### src/rtl/fp_to_int_conv.sv
// fp_to_int_conv: sequential IEEE 754 binary32 to signed integer converter, one shift bit per cycle.
// Ports: clk, reset (sync, active-high); in_valid/in_ready/a operand handshake;
//        out_valid/out_ready/result/flags {invalid, overflow, inexact} result handshake.
// Config: define FP2INT_RNE_EN for round-to-nearest-even, otherwise truncation toward zero.
module fp_to_int_conv #(
    parameter int WIDTH = 32
) (
    input  logic             clk,
    input  logic             reset,
    input  logic             in_valid,
    output logic             in_ready,
    input  logic [WIDTH-1:0] a,
    output logic             out_valid,
    input  logic             out_ready,
    output logic [WIDTH-1:0] result,
    output logic [2:0]       flags
);
    typedef enum logic [1:0] {IDLE, SHIFT, ROUND, DONE} state_t;
    localparam logic [WIDTH-1:0] INT_MAX = {1'b0, {(WIDTH-1){1'b1}}};
    localparam logic [WIDTH-1:0] INT_MIN = {1'b1, {(WIDTH-1){1'b0}}};
    state_t           state;
    logic             sign, left, guard, sticky, special, inc, nan;
    logic [4:0]       cnt, cnt_init;
    logic [7:0]       exp;
    logic [22:0]      man;
    logic [WIDTH-1:0] mag, rounded, sp_result, sp_res_c;
    logic [2:0]       sp_flags, sp_flg_c;

    assign exp = a[30:23];
    assign man = a[22:0];
    assign nan = exp == 8'd255 && man != 23'd0;
    assign in_ready = state == IDLE && !reset;
    // Shift distance is |exp - 150|, computed mod 32 since it never exceeds 25.
    assign cnt_init = exp >= 8'd150 ? exp[4:0] - 5'd22 : exp <= 8'd125 ? 5'd25 : 5'd22 - exp[4:0];
    assign sp_res_c = nan ? INT_MAX : exp == 8'd0 ? '0 : a[31] ? INT_MIN : INT_MAX;
    assign sp_flg_c = nan ? 3'b100 : exp == 8'd0 ? {2'b00, |man} : a == 32'hCF000000 ? 3'b000 : 3'b010;
`ifdef FP2INT_RNE_EN
    assign inc = guard & (sticky | mag[0]);
`else
    assign inc = 1'b0;
`endif
    assign rounded = mag + {{(WIDTH-1){1'b0}}, inc};

    always_ff @(posedge clk) begin
        if (reset) begin
            state     <= IDLE;
            result    <= '0;
            flags     <= '0;
            out_valid <= 1'b0;
            cnt       <= '0;
            guard     <= 1'b0;
            sticky    <= 1'b0;
            sign      <= 1'b0;
            left      <= 1'b0;
            special   <= 1'b0;
            mag       <= '0;
            sp_result <= '0;
            sp_flags  <= '0;
        end else begin
            case (state)
                IDLE: if (in_valid) begin
                    state     <= SHIFT;
                    sign      <= a[31];
                    left      <= exp >= 8'd150;
                    cnt       <= cnt_init;
                    mag       <= {{(WIDTH-24){1'b0}}, 1'b1, man};
                    guard     <= 1'b0;
                    sticky    <= 1'b0;
                    // Exponent 0 and |value| >= 2^31 (incl. inf/NaN) skip the datapath.
                    special   <= exp == 8'd0 || exp >= 8'd158;
                    sp_result <= sp_res_c;
                    sp_flags  <= sp_flg_c;
                end
                SHIFT: if (special) begin
                    state     <= DONE;
                    result    <= sp_result;
                    flags     <= sp_flags;
                    out_valid <= 1'b1;
                end else if (cnt == 5'd0) begin
                    state <= ROUND;
                end else begin
                    cnt <= cnt - 5'd1;
                    if (left) begin
                        mag <= mag << 1;
                    end else begin
                        mag    <= mag >> 1;
                        guard  <= mag[0];
                        sticky <= sticky | guard;
                    end
                end
                ROUND: begin
                    state     <= DONE;
                    result    <= sign ? -rounded : rounded;
                    flags     <= {2'b00, guard | sticky};
                    out_valid <= 1'b1;
                end
                DONE: if (out_ready) begin
                    state     <= IDLE;
                    out_valid <= 1'b0;
                end
            endcase
        end
    end
endmodule

### config.mk
export PLATFORM = asap7
export DESIGN_NAME = fp_to_int_conv
export DESIGN_NICKNAME = d
export VERILOG_FILES = /design/src/rtl/fp_to_int_conv.sv
export SDC_FILE = /design/constraint.sdc
export NUM_CORES = 1
export LEC_CHECK = 0
export BUFFER_PORTS_ARGS = -buffer_cell BUFx4_ASAP7_75t_R
export CAP_MARGIN = 20
export CORE_UTILIZATION = 50
export CORNER = TC
export CTS_BUF_LIST = BUFx8_ASAP7_75t_R
export CTS_CLUSTER_SIZE = 30
export DETAILED_ROUTE_END_ITERATION = 7
export PLACE_DENSITY_LB_ADDON = 0.1
export SLEW_MARGIN = 20
export SYNTH_ARGS = -nofsm -noshare
export SYNTH_HDL_FRONTEND = slang
export SYNTH_SLANG_ARGS = --single-unit
### constraint.sdc
# times in ps, capacitances in fF
create_clock -name clk -period 330 [get_ports clk]
set_clock_uncertainty 5 [all_clocks]
set_input_delay 33 -clock clk [delete_from_list [all_inputs] [get_ports clk]]
set_output_delay 33 -clock clk [all_outputs]
set_load 10 [all_outputs]
==> results of run 1 <==
## layer usage
metal / global-route usage [%] / vias up / wire (um)
M6: 0 / 0 / 0
M2: 26.7 / 3735 / 854
M5: 2.51 / 0 / 41
M3: 18.3 / 443 / 848
M4: 2.26 / 46 / 191
M7: 0 / - / 0
M1: - / 2670 / -
## worst min path at each step
stage	from	to	slack, ps	cells past startpoint
6_report	a[31]	sp_result[31]	7	2
5_1_grt	a[31]	sp_result[31]	6	2
4_1_cts	a[31]	sp_result[31]	6	2
3_5_place_dp	sp_result[30]	sp_result[30]	60	1
3_3_place_gp	sp_result[30]	sp_result[30]	59	1
2_1_floorplan	a[31]	sp_result[31]	38	1
## area by class of cell
type	instances	area, um^2
clock inverters	5	0.306
flip-flops and latches	85	24.8
multi-input cells	487	52.1
clock buffers	11	1.92
repair buffers	102	10.3
fillers	949	74.1
well taps	96	2.80
inverters	85	3.76
## stage by stage
stage                     util (%)  std cells  area (um^2)  worst slack [ps]
final                         56.4        871         96.0              17.1
after global routing          56.4        871         96.0              14.4
after CTS                     56.4        871         96.0              29.1
after detailed placement      55.1        855         93.7              33.2
after global placement        55.1        855         93.7              36.1
after floorplan                  -        720         86.6              57.6
## sequential cells by signal, indices dropped and copies added (netlist names)
name	cells
sign	1
flags	3
cnt	5
out_valid	1
sticky	1
state	2
mag	32
sp_result	2
left	1
sp_flags	3
guard	1
result	32
special	1
## report_power, final
group	internal, mW	total, mW	switching (mW)
registers	0.463	0.538	0.0754
clock network	0.117	0.225	0.107
logic	0.462	1.05	0.584
## layout by cell type, fill, tap and decap left out, types with 10 or more instances in the layout
cell      instances
AND4x1           33
DFFHQNx1         85
INVx1            83
OR3x1            41
BUFx3            24
BUFx4            72
NOR2x1           22
AO21x1           59
OA21x2           26
BUFx8            11
AOI21x1          11
AND2x2           37
NAND2x1          39
AND3x1           30
OA211x2          88
OR4x1            10
XNOR2x2          15
## logic make-up (layout without fill, tap and decap cells)
group / Yosys count / in the layout / synth area share, %
AND/OR/NAND/NOR: 248 / 248 / 27.6
AO/OA/AOI/OAI: 222 / 222 / 29.4
buffers and inverters: 148 / 203 / 11.2
flip-flops: 85 / 85 / 28.6
XOR/XNOR: 17 / 17 / 3.17
==> flow_summary.ini, run 1 <==
[clock_tree]
cts_tree = done
postCtsSetupBuffers = 0
ctsHoldBuffers = 0
numCtsBuffers = 9
insertion_delay_ps = 55
path_clk_slew_ps = 17
clockBufferDepth = 2
htreeDepth = 3
ctsResizeCount = 0
root_buffer = BUFx8
cts_num_sinks = 85

[synth]
yosysTopAreaCellShare_pct = 28.6
ys_warn_count = 1
synth_common_cells = OA211x2, DFFHQNx1, INVx1
yosys.cell_types.count = 45
synth-seq-cells = 85
synth.area.top_cells = DFFHQNx1, OA211x2, AO21x1
yosysMostFrequentCell = OA211x2
yosysTopAreaCell = DFFHQNx1
synthesis.nets = 756
ys_seq_area_share_pct = 28.6
syn-instance-count = 720
synth_ff_type = DFFHQNx1
syn_avg_cell_area_um2 = 0.120
async_flop_share_pct = 0
synth.cell_area_um2 = 86.6

[floorplanning]
start_util_pct = 50.9
die_x_um = 15.2
rows = 48
io_pins = 73
die-area_um2 = 230
die_y_um = 15.2
core_area_um2 = 170

[layout]
areaGrowthSynthToFinish_pct = 10.8
final_net_count = 806
drive_gt1_share_pct = 41.2
antenna_cells = 0

[sta]
rsz0062_at_grt = false
tightest_slew_ps = 107
finalSetupTns_ps = 0
hold_ws_ps = 6.77
setup_viol = 0
final.min_clock_period_ps = 313
slew_headroom_pct = 66.5
min_period_over_period_pct = 94.8
hold_viol_final = 0
slew_violations = 0
max_freq_mhz = 3200

[critical_path]
critPathBufInv = 2
cpPeakStageDelay_ps = 59
crit_fanout = 45
r2r_end = mag[17]
path_cells = BUFx3 -> NAND3x2 -> OA31x2 -> AO21x1 -> BUFx6f -> OR3x1 -> OA211x2
critPathLaunch = state[0]
critical_path_class = reg2reg
worstPathArrival_ps = 357
cp_top_family = compound AO/OA/AOI/OAI gates
crit_required_ps = 374
start_kind = register
endpoint = mag[17]
reg2reg_from = state[0]
crit_cells = 7
endpoint_kind = register
crit_path_top_delay_cell = DFFHQNx1
rr_worst_depth = 7
regToRegSetupSlack_ps = 17

[run_status]
status = finished clean

[pwr]
p_per_area_mw_per_mm2 = 18900
power_mw = 1.81
power_leakage_nw = 88.5
ir_drop_uv = 4450

[routing]
ant_nets = 0
via_count = 6894
drc = 0
firstDrtPassIters = 4
drt_iter0_drc = 162
routed_wl_mm = 1.94
avgRoutedWirePerCell_um = 2.22
via_per_inst = 7.92

[place]
gp_congestion = 0.567
port-buffer-count = 72
dpl.hpwl_mm = 1.43

[global_route]
grt_start_max_net_pins = 82
grt_pass1_vias = 6042
grt_use_total_pct = 10.2
grt_overflow = 0
grt_first_pass_wirelength_mm = 3.06

[run]
maxCapViolCount = 0

[min_path]
hold_path.class = in2reg
(Power assumes the default switching activity.)
==> inputs of run 2 (changes only) <==
Settings changed: HOLD_SLACK_MARGIN set to 12.0.
Clock period 330 ps to 340 ps, I/O delays scaled along.
==> flow_summary.ini, run 2 (synthesis results as in run 1) <==
[critical_path]
worstPathArrival_ps = 357
critical_path_class = reg2reg
critPathLaunch = state[1]
rr_worst_depth = 7
endpoint_kind = register
reg2reg_from = state[1]
regToRegSetupSlack_ps = 28
crit_fanout = 45
start_kind = register
r2r_end = mag[15]
crit_required_ps = 384

[routing]
dr_wl_m4_um = 189
wl_m2_um = 838
routed_wl_mm = 1.90
wl_m3_um = 835
drc = 0
via_count = 6825
via_per_inst = 7.81
ant_nets = 0
firstDrtPassIters = 4
avgRoutedWirePerCell_um = 2.18
drt_iter0_drc = 198

[clock_tree]
cts_num_sinks = 85
clockBufferDepth = 2
path_clk_slew_ps = 17
ctsResizeCount = 0
numCtsBuffers = 9
cts_tree = done
htreeDepth = 3
insertion_delay_ps = 55
root_buffer = BUFx8

[floorplanning]
die_x_um = 15.2
rows = 48
die_y_um = 15.2
die-area_um2 = 230
io_pins = 73
start_util_pct = 50.9
core_area_um2 = 170

[global_route]
grt_overflow = 0
grt_start_max_net_pins = 82
grt_first_pass_wirelength_mm = 3.01
grt_use_total_pct = 10.0
grt_pass1_vias = 5992

[min_path]
min_from = reset
holdPathStages = 3
hold_path.class = in2reg
hold_path_end = result[27]

[layout]
antenna_cells = 0
areaGrowthSynthToFinish_pct = 11.0
finish.instance_area_um2 = 96.1
final_common_cell = OA211x2
top_regs = mag x32, result x32, cnt x5
drive_gt1_share_pct = 41.4
final_net_count = 809
final_cell_mix = OA211x2, DFFHQNx1, INVx1

[pwr]
power_leakage_nw = 88.4
ir_drop_uv = 4330
p_per_area_mw_per_mm2 = 18200

[sta]
finalSetupTns_ps = 0
final.min_clock_period_ps = 312
rsz0062_at_grt = false
slew_violations = 0
max_freq_mhz = 3200
hold_ws_ps = 19.5
slew_headroom_pct = 68.0
hold_viol_final = 0
setup_viol = 0
min_period_over_period_pct = 91.8
tightest_slew_ps = 103

[place]
place_area_um2 = 93.7
dpl.hpwl_mm = 1.42
port-buffer-count = 72
gp_congestion = 0.561

[run]
maxCapViolCount = 0

[run_status]
status = finished clean
==> run 2: cell types whose count changed in the layout (fill, tap and decap cells not counted), sizes merged <==
cell and delta:
BUF +3
==> run 2: layout make-up <==
cell class                 count  area (um^2)
sequential                    85         24.8
tap                           96         2.80
timing repair buffer         105         10.4
clock buffer                  11         1.92
inverter                      85         3.76
multi-input combinational    487         52.1
clock inverter                 5        0.306
fill                         963         74.0
==> run 2: worst max-delay path by stage <==
stage	to	slack (ps)
after floorplan	mag[10]	68
after global placement	mag[30]	41
after detailed placement	result[22]	38
after CTS	result[25]	34
after global routing	result[25]	19
final	mag[15]	28
==> run 2: what timing repair did <==
item                                   in CTS  in global routing
endpoints found under the hold margin       2                  0
setup buffers                               0                  0
hold buffers                                2                  0
==> run 2: per-layer routing <==
metal  vias up  share of wire [%]  global-route usage [%]
M3         436                 44                    17.3
M6           0                  0                       0
M7           -                  0                       0
M2        3663                 44                    27.1
M1        2677                  -                       -
M5           0                2.2                    2.48
M4          49                9.9                    2.36
==> run 2: metrics by stage <==
step	instances	total power, mW	worst slack [ps]	util, %
after floorplan	720	1.42	67.6	-
after global placement	856	1.53	40.6	55.1
after detailed placement	856	1.54	37.7	55.1
after CTS	874	1.75	34.0	56.5
after global routing	874	1.80	19.0	56.5
final	874	1.75	27.8	56.5
==> run 2: worst max-delay path: stages (launching register included) <==
cell and delay (ps):
DFFHQNx1 68, BUFx3 32, NAND3x2 19, OA31x2 36, AO21x1 25, BUFx6f 31, OR3x1 40, OA211x2 35
==> run 2: report_power, final <==
group	leakage [nW]	total [mW]	internal (mW)	switching, mW
Clock	2.91	0.219	0.114	0.105
Combinational	66.4	1.01	0.446	0.561
Sequential	19.1	0.523	0.449	0.0739
